==> config.mk <==
export PLATFORM = ihp-sg13g2
export DESIGN_NAME = multiplier_ctrl_flat
export DESIGN_NICKNAME = d
export VERILOG_FILES = /design/src/rtl/multiplier_ctrl_if.sv /design/src/rtl/multiplier_ctrl.sv /design/src/flat_wrapper.sv
export SDC_FILE = /design/constraint.sdc
export NUM_CORES = 1
export LEC_CHECK = 0
export BUFFER_PORTS_ARGS = -buffer_cell sg13g2_buf_2
export CAP_MARGIN = 20
export CELL_PAD_IN_SITES_DETAIL_PLACEMENT = 1
export CELL_PAD_IN_SITES_GLOBAL_PLACEMENT = 2
export CORE_AREA = 17 17 80 83
export DETAILED_ROUTE_END_ITERATION = 12
export DIE_AREA = 0 0 97 100
export GPL_ROUTABILITY_DRIVEN = 0
export GPL_TIMING_DRIVEN = 0
export PLACE_DENSITY = 0.63
export SLEW_MARGIN = 20
export SYNTH_ARGS = -nofsm -noshare
export SYNTH_HDL_FRONTEND = slang
export SYNTH_SLANG_ARGS = --single-unit
==> constraint.sdc <==
create_clock -name clk -period 1.2 [get_ports clk]
set_clock_uncertainty 0.05 [all_clocks]
set_input_delay 0.06 -clock clk [delete_from_list [all_inputs] [get_ports clk]]
set_output_delay 0.06 -clock clk [all_outputs]
set_load 0.03 [all_outputs]
==> src/rtl/multiplier_ctrl_if.sv <==
// Booth multiplier controller <-> datapath bundle: start request, Booth pair, strobes, status.
// Pure wiring, no latency of its own.
// Optional MULT_CTRL_DONE_HOLD_EN adds done_ack so a consumer can hold the result in DONE.
interface multiplier_ctrl_if #(
  parameter int ITER = 8
);
  localparam int IW = $clog2(ITER);

  logic          start;
  logic [1:0]    Qo_Qprev;
  logic          load_M;
  logic          load_Q;
  logic          reset_A;
  logic          reset_Qprev;
  logic          add_M;
  logic          subs_M;
  logic          shift_all;
  logic          ready;
  logic          busy;
  logic          done;
  logic [IW-1:0] iter;
`ifdef MULT_CTRL_DONE_HOLD_EN
  logic          done_ack;
`endif

  // Controller side: consumes the request and Booth pair, drives strobes and status.
`ifdef MULT_CTRL_DONE_HOLD_EN
  modport master (
    input  start, Qo_Qprev, done_ack,
    output load_M, load_Q, reset_A, reset_Qprev, add_M, subs_M, shift_all,
           ready, busy, done, iter
  );
  modport slave (
    output start, Qo_Qprev, done_ack,
    input  load_M, load_Q, reset_A, reset_Qprev, add_M, subs_M, shift_all,
           ready, busy, done, iter
  );
`else
  modport master (
    input  start, Qo_Qprev,
    output load_M, load_Q, reset_A, reset_Qprev, add_M, subs_M, shift_all,
           ready, busy, done, iter
  );
  modport slave (
    output start, Qo_Qprev,
    input  load_M, load_Q, reset_A, reset_Qprev, add_M, subs_M, shift_all,
           ready, busy, done, iter
  );
`endif
endinterface

==> src/rtl/multiplier_ctrl.sv <==
// Moore FSM sequencing a radix-2 Booth datapath: LOAD, then EVAL/[ADD|SUB]/SHIFT per iteration, then DONE.
// Latency: 1 + 2*ITER + (ADD/SUB visits) cycles from the accepting edge to done.
// start is only accepted in IDLE; DONE waits for done_ack when MULT_CTRL_DONE_HOLD_EN is defined, else pulses once.
module multiplier_ctrl #(
  parameter int ITER = 8
) (
  input logic              clk,
  input logic              reset,
  multiplier_ctrl_if.master bus
);

  localparam int            IW   = $clog2(ITER);
  localparam logic [IW-1:0] LAST = IW'(ITER - 1);

  typedef enum logic [2:0] {
    IDLE  = 3'd0,
    LOAD  = 3'd1,
    EVAL  = 3'd2,
    ADD   = 3'd3,
    SUB   = 3'd4,
    SHIFT = 3'd5,
    DONE  = 3'd6
  } state_t;

  state_t        state_q, state_d;
  logic [IW-1:0] iter_q, iter_d;

  // State and iteration counter; reset forces IDLE and clears the count.
  always_ff @(posedge clk) begin
    if (!reset) begin
      state_q <= IDLE;
      iter_q  <= '0;
    end else begin
      state_q <= state_d;
      iter_q  <= iter_d;
    end
  end

  // Next state and counter; the Booth pair only matters in EVAL.
  always_comb begin
    state_d = state_q;
    iter_d  = iter_q;
    case (state_q)
      IDLE: begin
        if (bus.start) state_d = LOAD;
      end
      LOAD: begin
        iter_d  = '0;
        state_d = EVAL;
      end
      EVAL: begin
        case (bus.Qo_Qprev)
          2'b01:   state_d = ADD;
          2'b10:   state_d = SUB;
          default: state_d = SHIFT;
        endcase
      end
      ADD:  state_d = SHIFT;
      SUB:  state_d = SHIFT;
      SHIFT: begin
        // Counter stops at ITER-1 so it reads the final index while in DONE.
        if (iter_q == LAST) begin
          state_d = DONE;
        end else begin
          iter_d  = iter_q + IW'(1);
          state_d = EVAL;
        end
      end
      DONE: begin
`ifdef MULT_CTRL_DONE_HOLD_EN
        if (bus.done_ack) state_d = IDLE;
`else
        state_d = IDLE;
`endif
      end
      default: begin
        // Unused encoding: recover to IDLE with a clean counter.
        state_d = IDLE;
        iter_d  = '0;
      end
    endcase
  end

  // Moore output decode straight from the state register.
  always_comb begin
    bus.load_M      = 1'b0;
    bus.load_Q      = 1'b0;
    bus.reset_A     = 1'b0;
    bus.reset_Qprev = 1'b0;
    bus.add_M       = 1'b0;
    bus.subs_M      = 1'b0;
    bus.shift_all   = 1'b0;
    bus.ready       = 1'b0;
    bus.busy        = 1'b0;
    bus.done        = 1'b0;
    case (state_q)
      IDLE: bus.ready = 1'b1;
      LOAD: begin
        bus.load_M      = 1'b1;
        bus.load_Q      = 1'b1;
        bus.reset_A     = 1'b1;
        bus.reset_Qprev = 1'b1;
        bus.busy        = 1'b1;
      end
      EVAL: bus.busy = 1'b1;
      ADD: begin
        bus.add_M = 1'b1;
        bus.busy  = 1'b1;
      end
      SUB: begin
        bus.subs_M = 1'b1;
        bus.busy   = 1'b1;
      end
      SHIFT: begin
        bus.shift_all = 1'b1;
        bus.busy      = 1'b1;
      end
      DONE:    bus.done = 1'b1;
      default: ;
    endcase
  end

  assign bus.iter = iter_q;

endmodule

==> src/flat_wrapper.sv <==
// flat-port wrapper written by rule: the top's interface ports become plain ports
module multiplier_ctrl_flat 
#(
  parameter int ITER = 8
)
  (clk, reset, bus_start, bus_Qo_Qprev, bus_load_M, bus_load_Q, bus_reset_A, bus_reset_Qprev, bus_add_M, bus_subs_M, bus_shift_all, bus_ready, bus_busy, bus_done, bus_iter);
  multiplier_ctrl_if #(.ITER(ITER)) bus_i ();
  input logic clk;
  input logic reset;
  input wire logic [$bits(bus_i.start)-1:0] bus_start;
  input wire logic [$bits(bus_i.Qo_Qprev)-1:0] bus_Qo_Qprev;
  output wire logic [$bits(bus_i.load_M)-1:0] bus_load_M;
  output wire logic [$bits(bus_i.load_Q)-1:0] bus_load_Q;
  output wire logic [$bits(bus_i.reset_A)-1:0] bus_reset_A;
  output wire logic [$bits(bus_i.reset_Qprev)-1:0] bus_reset_Qprev;
  output wire logic [$bits(bus_i.add_M)-1:0] bus_add_M;
  output wire logic [$bits(bus_i.subs_M)-1:0] bus_subs_M;
  output wire logic [$bits(bus_i.shift_all)-1:0] bus_shift_all;
  output wire logic [$bits(bus_i.ready)-1:0] bus_ready;
  output wire logic [$bits(bus_i.busy)-1:0] bus_busy;
  output wire logic [$bits(bus_i.done)-1:0] bus_done;
  output wire logic [$bits(bus_i.iter)-1:0] bus_iter;
  assign bus_i.start = bus_start;
  assign bus_i.Qo_Qprev = bus_Qo_Qprev;
  assign bus_load_M = bus_i.load_M;
  assign bus_load_Q = bus_i.load_Q;
  assign bus_reset_A = bus_i.reset_A;
  assign bus_reset_Qprev = bus_i.reset_Qprev;
  assign bus_add_M = bus_i.add_M;
  assign bus_subs_M = bus_i.subs_M;
  assign bus_shift_all = bus_i.shift_all;
  assign bus_ready = bus_i.ready;
  assign bus_busy = bus_i.busy;
  assign bus_done = bus_i.done;
  assign bus_iter = bus_i.iter;
  multiplier_ctrl #(.ITER(ITER)) u_core (.clk(clk), .reset(reset), .bus(bus_i));
endmodule
Yosys cells after proc, flatten, opt, wreduce, memory -nomap -nowiden:

Index checks and enable logic that the tools add are counted.

* register bits: 6
* bits of input ports: 5
* output and inout bits: 13
* logic and storage cells: 33

* add/subtract/negate cells: 1
* equal/unequal tests: 11
* muxes and demuxes: 13
* bitwise operators: 1
* reduce and logical (&&, ||, !) cells: 5

Operators with widths (number)
* 3-bit case mux with 5 select lines: 1
* 3-bit equality test (second input constant): 4
* 3-bit case mux with 2 select lines: 2
* 5-bit OR reduction: 2
* 3-bit 2-to-1 mux: 3
* 1-bit 2-to-1 mux: 7
* 3-bit by 2-bit equality test with 1-bit output (second input constant): 2
* 2-bit inequality test (second input constant): 2
* 3-bit by 1-bit adder with 3-bit output (second input constant): 1
* 3-bit by 1-bit equality test with 1-bit output (second input constant): 1
* 3-bit logical NOT: 1
* 2-bit by 1-bit equality test with 1-bit output (second input constant): 1
* 2-bit equality test (second input constant): 1
* 2-bit AND reduction: 1
* 2-bit OR reduction: 1
* 1-bit NOT: 1

Depth between registers and ports, before layout:

Gate-level depths: netlist of run 1.

* word-level depth: 4
* mapped depth: 4
* depth with buffers taken out: 3

Worst setup path before layout of run 1:

OpenSTA, ideal clock, no wires.

* path type: register -> output
* from: register u_core.state_q[0]
* to: output port bus_busy
* arrival: 866 ps
* slack: 224 ps
* stages on the path, launching flop included: 4
* path through: dfrbpq_1 -> buf_8 -> nor3_1 -> nor2b_1

* longest elaborated chain between the ends: 3
* elaborated cells on any way between the ends: 7
* those cells by class: eq/ne (5); mux (1); reduce/logical (1)

RTL lines
* start, declared: line multiplier_ctrl.sv:25 `state_t state_q, state_d;`
* start signal, assigned: line multiplier_ctrl.sv:34 `state_q <= state_d;`
* 3-bit by 1-bit equality test with 1-bit output (tied with other cells): line multiplier_ctrl.sv:96 `case (state_q)`
* 5-bit OR reduction (no source line) (*)
* 1-bit 2-to-1 mux (*): line multiplier_ctrl.sv:96
* end, declared: line flat_wrapper.sv:20 `output wire logic [$bits(bus_i.busy)-1:0] bus_busy;`

Mark *: on every way between the ends. The rest lies on a longest branch, timed or not.

Worst setup path in the final report of run 1:

* from: register u_core.state_q[0]
* to: output port bus_load_Q

* longest elaborated chain between the ends: 2

RTL lines
* 3-bit by 1-bit equality test with 1-bit output: line multiplier_ctrl.sv:96
* 1-bit 2-to-1 mux: line multiplier_ctrl.sv:96
* end, declared: line flat_wrapper.sv:13 `output wire logic [$bits(bus_i.load_Q)-1:0] bus_load_Q;`

Every way passes these cells.

==> results.yml, run 1 <==
synthesis:
  synth_comb_area_leader: "simple AND/OR/NAND/NOR gates"
  synth.largest_area_cell: "dfrbpq_1"
  synth_area_per_cell_um2: 13.91
  synth.distinct_cells: 20
  synth-simple-area-share: 0.2992
  yosys.area.top_type_share: 0.4143
  ys.flop_type: "dfrbpq_1"
  synthXorXnorAreaFrac: 0
  ys_seq_area_frac: 0.4143
  synth_cells: 51
  synth-seq-cells: 6
  synth_area_leaders: "dfrbpq_1 (41%), nand2b_1 (7.7%), o21ai_1 (6.4%)"
  synth_compound_area_frac: 0.1739
  synth_mux_area_frac: 0
  yosys_warnings: 1
  netlist_area_um2: 709.4
floorplan:
  n_tap_cell: 0
  core.rowCount: 16
  die_height_um: 100
  fp.coreArea_um2: 3774
  die_x_um: 97
  start_util: 0.1880
  io_pins: 18
  dieArea_um2: 9700
global_routing:
  antenna_found_initial: 0
  grt_pass1_wl_mm: 2.743
  grt_max_degree: 9
  grt_usage: 0.02786
  grt_pass1_vias: 428
  grt_overflow_total: 0
sta:
  finalCritPeriodShare: 0.9150
  setup_tns_ns: 0
  drv_fanout: 0
  tightest_slew_ns: 0.1739
  maxSlewViolCount: 0
  setup_viol_count_final: 0
  timing.hold.ws_ns: 0.01634
  min_period_ns: 1.098
  rsz0062_at_grt: "false"
  hold_viol_final: 0
  worst_slack_ns: 0.1020
  max_freq_mhz: 910.8
  slew_headroom: 0.9307
placement:
  place_ws_ns: 0.1300
  dpl.hpwl_mm: 1.406
  port_buffers: 17
clock_network:
  cts_buffers: 3
  h-tree-depth: 1
  path_clk_slew_ns: 0.04
  postCtsSetupBuffers: 0
  clock_sinks: 6
  cts_hold_buf: 0
  clockBufferDepth: 2
  clock_latency_ns: 0.15
  cts_tree: "built"
  cts_root_buffer: "buf_2"
layout:
  layout-drive-gt1-share: 0.2821
  fill_cells: 307
  area_growth_pct: 32.99
  antenna_cells: 0
  final_net_count: 85
worst_setup_path:
  r2r_end: "u_core.bus.iter[1]"
  crit_required_ns: 1.09
  rrSetupSlack_ns: 0.19
  critPathLaunchType: "flop"
  crit_path_end_kind: "output port"
  endpoint: "bus_load_Q"
  path_max_fanout: 8
  reg2reg_from: "u_core.state_q[0]"
  worstRegToRegCells: 5
  critPathKind: "reg2out"
  cp-startpoint: "u_core.state_q[0]"
  worstPathArrival_ns: 0.99
routing:
  routed_via_density: 5.205
  drc: 0
  vias: 406
  wl_mm: 1.711
  antenna_left: 0
  wl_per_cell_um: 21.94
  drt-initial-drc-count: 35
  drtPass1Iterations: 2
pwr:
  power.density_nw_per_um2: 525.5
  ir_drop_mv: 2.959
  p_leak_nw: 170.7
flow_run:
  drv_cap: 0
run_status:
  status: "finished clean"
min_path:
  hold_path_class: "in2reg"
-- power by group --
group | internal [mW] | total, mW | switching [mW]
Clock | 0.0492 | 0.0978 | 0.0484
Combinational | 0.0438 | 0.113 | 0.0691
Sequential | 0.280 | 0.285 | 0.00482
Total | 0.373 | 0.496 | 0.122
-- cell type report --
cell class	instances	area, µm²	share of cell area
buffer	4	45.36	0.04808
clock buffer	3	27.22	0.02885
inverter	5	27.22	0.02885
multi-input combinational	35	335.7	0.3558
sequential	6	293.9	0.3115
tie	6	43.55	0.04615
timing repair buffer	19	170.6	0.1808
-- critical path, stage by stage, from the launching register on --
cell and delay (ns):
dfrbpq_1 0.19, buf_8 0.07, buf_2 0.11, nand2b_1 0.11
nor2_1 0.13, buf_1 0.10, buf_2 0.12
-- repair_timing --
| item | 4_1_cts | 5_1_grt |
|---|---|---|
| gates resized for setup | 0 | 1 |
| hold endpoints to repair | 0 | 0 |
| endpoints found under the setup margin | 0 | 4 |
-- cell usage in the layout, fill, tap and decap left out --
cell	count
buf_1	4
a21o_1	1
and3_1	1
dfrbpq_1	6
nand2_1	2
and2_1	1
o21ai_1	5
nand3_1	1
nand3b_1	2
a221oi_1	2
buf_2	21
a21oi_1	4
nand4_1	1
nor2b_1	2
nand2b_1	6
inv_1	5
buf_8	1
or3_1	1
nor3_1	1
nor2_1	5
tiehi	6
-- synthesized netlist by cell type, types with 2 or more instances --
cell      instances
dfrbpq_1          6
nand2b_1          6
inv_1             5
nor2_1            5
o21ai_1           5
a21oi_1           4
buf_1             3
a221oi_1          2
nand2_1           2
nand3b_1          2
nor2b_1           2
-- metrics by stage --
stage               utilization  area (µm²)  std cells  power, mW
floorplan                     -       745.7         56     0.3615
global placement         0.2385       899.9         73     0.3982
detailed placement       0.2423       914.5         75     0.4021
CTS                      0.2495       941.7         78     0.5032
global route             0.2500       943.5         78     0.5264
finish                   0.2500       943.5         78     0.4958
-- worst min-delay path by stage --
stage / startpoint / end / cells past startpoint
finish: reset / u_core.state_q[2] / 3
global route: reset / u_core.state_q[2] / 3
CTS: reset / u_core.state_q[2] / 3
detailed placement: reset / u_core.state_q[2] / 3
global placement: reset / u_core.state_q[2] / 3
floorplan: reset / u_core.state_q[2] / 2
-- layer usage --
| layer | up-vias | wire (µm) | global-route usage |
|---|---|---|---|
| Metal1 | 223 | - | - |
| Metal2 | 181 | 988 | 0.07672 |
| Metal3 | 2 | 720 | 0.04026 |
| Metal4 | 0 | 2 | 0 |
| Metal5 | - | 0 | 0 |
-- logic make-up after synthesis --
logic type      Yosys count
buf+inv                   9
flops                     6
other cells               1
simple gates             23
compound gates           12
-- state kept, by name (all words and copies together) (netlist names) --
signal           cells
u_core.bus.iter      3
u_core.state_q       3
Note: power is estimated with default switching activity, not from simulation.
==> run 2, diff against run 1 <==
- CORE_AREA: 17 17 80 83 -> 24 24 87 90
- DIE_AREA: 0 0 97 100 -> 0 0 111 114
==> run 2 against run 1 <==
Count of clock-buffer cells in the layout is the same. Clock power grew 2%. Critical path type unchanged. Largest cell class unchanged. Wire length grew 4.2%. Worst hold slack gained 0.0018 ns. Global-route usage shrank 0.67 points. Fmax grew 4.6%. Combinational power is essentially flat. Sequential power is essentially flat. Critical path depth is the same. Core utilization shrank 0.095 points.
==> results.yml, run 2 (same netlist as run 1, synthesis figures left out) <==
routing:
  vias: 397
  antenna_left: 0
  drtPass1Iterations: 2
  wl_per_cell_um: 22.86
  drt-initial-drc-count: 5
  drc: 0
  wl_mm: 1.783
  routed_via_density: 5.090
floorplan:
  core.rowCount: 16
  start_util: 0.1865
  die_x_um: 111
  die_height_um: 114
  n_tap_cell: 0
  dieArea_um2: 12650
  fp.coreArea_um2: 3803
  io_pins: 18
layout:
  final_common_cell: "buf_2"
  stdcell_count: 78
  finalInstanceArea_um2: 947.1
  antenna_cells: 0
  area_growth_pct: 33.50
  layout-drive-gt1-share: 0.2949
  final_net_count: 85
  fill_cells: 301
  final_cell_mix: "buf_2 (21), nand2b_1 (6), dfrbpq_1 (6), tiehi (6)"
sta:
  setup_tns_ns: 0
  maxSlewViolCount: 0
  setup_viol_count_final: 0
  hold_viol_final: 0
  min_period_ns: 1.050
  slew_headroom: 0.9329
  drv_fanout: 0
  worst_slack_ns: 0.1503
  max_freq_mhz: 952.7
  tightest_slew_ns: 0.1682
  rsz0062_at_grt: "false"
  finalCritPeriodShare: 0.8747
worst_setup_path:
  r2r_end: "u_core.bus.iter[1]"
  crit_slowest_cell: "dfrbpq_1"
  worstRegToRegCells: 5
  endpoint: "bus_load_Q"
  path_max_fanout: 8
  slowest_delay_ns: 0.19
  path_common_cell: "buf_2"
  cp-startpoint: "u_core.state_q[0]"
  rrSetupSlack_ns: 0.18
  crit_chain: "buf_8, buf_2, nand2b_1, nor2_2, buf_1, buf_2"
  critPathLaunchType: "flop"
  reg2reg_from: "u_core.state_q[0]"
  crit_path_end_kind: "output port"
  crit_required_ns: 1.09
  critPathKind: "reg2out"
  worstPathArrival_ns: 0.94
global_routing:
  grt_max_degree: 9
  grt_most_used_layer: "Metal2"
  grt_usage: 0.02120
  grt_use_metal2: 0.05785
  grt_pass1_vias: 418
  grt_pass1_wl_mm: 2.779
  antenna_found_initial: 0
  use_metal3: 0.03069
  grt_overflow_total: 0
  grt_use_metal4: 0
clock_network:
  cts_tree: "built"
  cts_hold_buf: 0
  clock_latency_ns: 0.15
  cts_buffers: 3
  cts_root_buffer: "buf_2"
  clock_sinks: 6
  postCtsSetupBuffers: 0
  ctsResizeCount: 0
  path_clk_slew_ns: 0.04
  h-tree-depth: 1
  clockBufferDepth: 2
placement:
  dpl.hpwl_mm: 1.477
  placed_area_um2: 914.5
  port_buffers: 17
  placed_cells: 75
  place_ws_ns: 0.1176
pwr:
  p_leak_nw: 173.6
  power.density_nw_per_um2: 525.9
  ir_drop_mv: 1.391
  finalPower_mw: 0.4981
run_status:
  status: "finished clean"
flow_run:
  drv_cap: 0
min_path:
  hold_path_class: "in2reg"
==> run 2: cell types whose count changed in the layout (fill, tap and decap cells not counted) <==
cell | previous run | this run
nor2_1 | 5 | 4
nor2_2 | 0 | 1
==> run 2: how the worst min path moves through the flow <==
stage,startpoint,endpoint,slack [ns],cells after the start
floorplan,reset,u_core.state_q[2],0.1,2
global placement,reset,u_core.state_q[2],0.17,3
detailed placement,reset,u_core.state_q[2],0.18,3
CTS,reset,u_core.state_q[2],0.02,3
global route,reset,u_core.state_q[2],0.03,3
finish,reset,u_core.state_q[2],0.02,3
==> run 2: layout make-up <==
class	instances	area (µm²)	area share
Multi-Input combinational cell	35	339.3	0.3582
Sequential cell	6	293.9	0.3103
Timing Repair Buffer	19	170.6	0.1801
Buffer	4	45.36	0.04789
Tie cell	6	43.55	0.04598
Clock buffer	3	27.22	0.02874
Inverter	5	27.22	0.02874
==> run 2: routing by layer <==
layer / wire (µm) / share of wire / vias to the layer above
Metal4: 0 / 0 / 0
Metal3: 766 / 0.43 / 0
Metal1: - / - / 221
Metal2: 1017 / 0.57 / 176
Metal5: 0 / 0 / -
==> run 2: worst max-delay path: cells and delay by family (launching register included) <==
kind,cells,cell delay (ns)
flops,1,0.19
buf+inv,4,0.38
simple gates,2,0.21
==> run 2: report_power, final <==
part	internal [mW]	switching (mW)
clock	0.0492	0.0499
sequential	0.280	0.00467
combinational	0.0442	0.0698
==> run 2: stage by stage <==
stage	hold WS, ns	util
global route	0.03367	0.2490
global placement	0.1730	0.2366
detailed placement	0.1767	0.2405
finish	0.01816	0.2490
floorplan	0.09707	-
CTS	0.01567	0.2476
==> run 3, diff against run 2 <==
- ABC_AREA: not set -> 1
- BUFFER_PORTS_ARGS: -buffer_cell sg13g2_buf_2 -> -buffer_cell sg13g2_buf_4
- PLACE_DENSITY: 0.63 -> 0.64
==> run 3 against run 2 <==
Worst hold slack improved by 0.0058 ns. Die area did not move. Synthesized cell count rose by 5.9%. Flip-flop and latch count did not move. Sequential power rose by 4%. Design area rose by 7.5%. Combinational power rose by 32%. Sequential share of layout area fell by 2.2 points. Final cell count rose by 1.3%.
==> results.yml, run 3 <==
run_status:
  status: "finished clean"
routing:
  antenna_left: 0
  wl_mm: 1.758
  wl_per_cell_um: 22.25
  routed_via_density: 4.962
  vias: 392
  drtPass1Iterations: 4
  drt-initial-drc-count: 34
  drc: 0
clock_network:
  cts_hold_buf: 0
  clock_latency_ns: 0.14
  h-tree-depth: 1
  cts_root_buffer: "buf_2"
  clock_sinks: 6
  cts_buffers: 3
  clockBufferDepth: 2
  cts_tree: "built"
  path_clk_slew_ns: 0.04
floorplan:
  die_x_um: 111
  start_util: 0.1842
  io_pins: 18
  dieArea_um2: 12650
  n_tap_cell: 0
  core.rowCount: 16
  fp.coreArea_um2: 3803
  die_height_um: 114
synthesis:
  synth_compound_area_frac: 0.09058
  synth_area_per_cell_um2: 12.97
  synth.largest_area_cell: "dfrbpq_1"
  ys_seq_area_frac: 0.4197
  synth-seq-cells: 6
  synth-simple-area-share: 0.3576
  netlist_area_um2: 700.4
  synth_area_leaders: "dfrbpq_1 (42%), nor2_1 (8.3%), nor3_1 (7.8%)"
  synth_comb_area_leader: "simple AND/OR/NAND/NOR gates"
  synth_mux_area_frac: 0
  synth_cells: 54
  yosysMostFrequentCell: "nor2_1"
  synth.distinct_cells: 18
  yosys.area.top_type_share: 0.4197
  synthXorXnorAreaFrac: 0
  yosys-top-cells-count: "nor2_1 (8), inv_1 (7), dfrbpq_1 (6), nor3_1 (6), nand3_1 (5)"
  yosys_warnings: 1
  ys.flop_type: "dfrbpq_1"
layout:
  final_cell_mix: "buf_4 (17), nor2_1 (8), inv_1 (7), dfrbpq_1 (6), tiehi (6)"
  fin_util: 0.2677
  layout-drive-gt1-share: 0.3544
  final_common_cell: "buf_4"
  final_net_count: 86
  fill_cells: 300
  finalInstanceArea_um2: 1018
  antenna_cells: 0
  area_growth_pct: 45.34
  stdcell_count: 79
global_routing:
  grt_max_degree: 9
  grt_pass1_vias: 478
  grt_pass1_wl_mm: 2.944
  antenna_found_initial: 0
  grt_overflow_total: 0
  grt_usage: 0.02219
sta:
  max_freq_mhz: 1002
  worst_slack_ns: 0.2016
  min_period_ns: 0.9984
  tightest_slew_ns: 0.2101
  drv_fanout: 0
  maxSlewViolCount: 0
  setup_tns_ns: 0
  slew_headroom: 0.9162
  hold_viol_final: 0
  rsz0062_at_grt: "false"
  finalCritPeriodShare: 0.8320
  timing.hold.ws_ns: 0.02399
  setup_viol_count_final: 0
worst_setup_path:
  crit_slowest_cell: "dfrbpq_1"
  crit_path_end_kind: "output port"
  critPathKind: "reg2out"
  crit_chain: "inv_1, nor3_2, buf_1, buf_4"
  slowest_delay_ns: 0.26
  critPathBufInv: 3
  critPathLaunchType: "flop"
  path_max_fanout: 8
  critPathTopFamily: "buffers and inverters"
  worstPathArrival_ns: 0.89
  crit_required_ns: 1.09
placement:
  place_ws_ns: 0.2637
  placed_cells: 76
  placed_area_um2: 983.4
  dpl.hpwl_mm: 1.519
  port_buffers: 17
pwr:
  ir_drop_mv: 2.568
  power.density_nw_per_um2: 534.7
  p_leak_nw: 170.8
  finalPower_mw: 0.5443
min_path:
  hold_path_class: "in2reg"
flow_run:
  drv_cap: 0
## run 3: area by class of cell
cell class	count	area, µm²	share of cell area
Multi-Input combinational cell	35	321.1	0.3155
Sequential cell	6	293.9	0.2888
Timing Repair Buffer	17	246.8	0.2424
Inverter	9	63.50	0.06239
Tie cell	6	43.55	0.04278
Clock buffer	3	27.22	0.02674
Buffer	3	21.77	0.02139
## run 3: routing by layer
metal,up-vias,track usage,wire length [µm]
Metal1,219,-,-
Metal2,173,0.05476,907
Metal3,0,0.03637,850
Metal4,0,0,0
Metal5,-,0,0
## run 3: cells by family (layout without fill, tap and decap cells)
| logic type | after synthesis | in the layout |
|---|---|---|
| buffers and inverters | 12 | 32 |
| DFF | 6 | 6 |
| and+or+nand+nor | 29 | 29 |
| AOI/OAI and AO/OA | 6 | 6 |
| other | 1 | 6 |
## run 3: path summary, 6_finish.rpt
kind	start	to	slack, ns	cells after the start
worst min-delay path	reset	u_core.bus.iter[0]	0.02	3
worst max register to register	u_core.state_q[0]	u_core.bus.iter[1]	0.27	5
worst max-delay path	u_core.state_q[0]	bus_reset_A	0.20	4
worst min register to register	u_core.bus.iter[2]	u_core.bus.iter[2]	0.27	2
## run 3: tightest hold or removal path, stage by stage
cell,delay (ns)
buf_4,0.06
o21ai_1,0.04
nor2_1,0.03
## run 3: timing repair
| item | 4_1_cts | 5_1_grt |
|---|---|---|
| endpoints found under the setup margin | 0 | 3 |
| setup buffers | 0 | 0 |
| gates resized for setup | 0 | 1 |
## run 3: where the power goes
part	switching, mW	internal [mW]	total [mW]
registers	0.0137	0.284	0.297
logic	0.0848	0.0656	0.150
clock network	0.0473	0.0491	0.0966
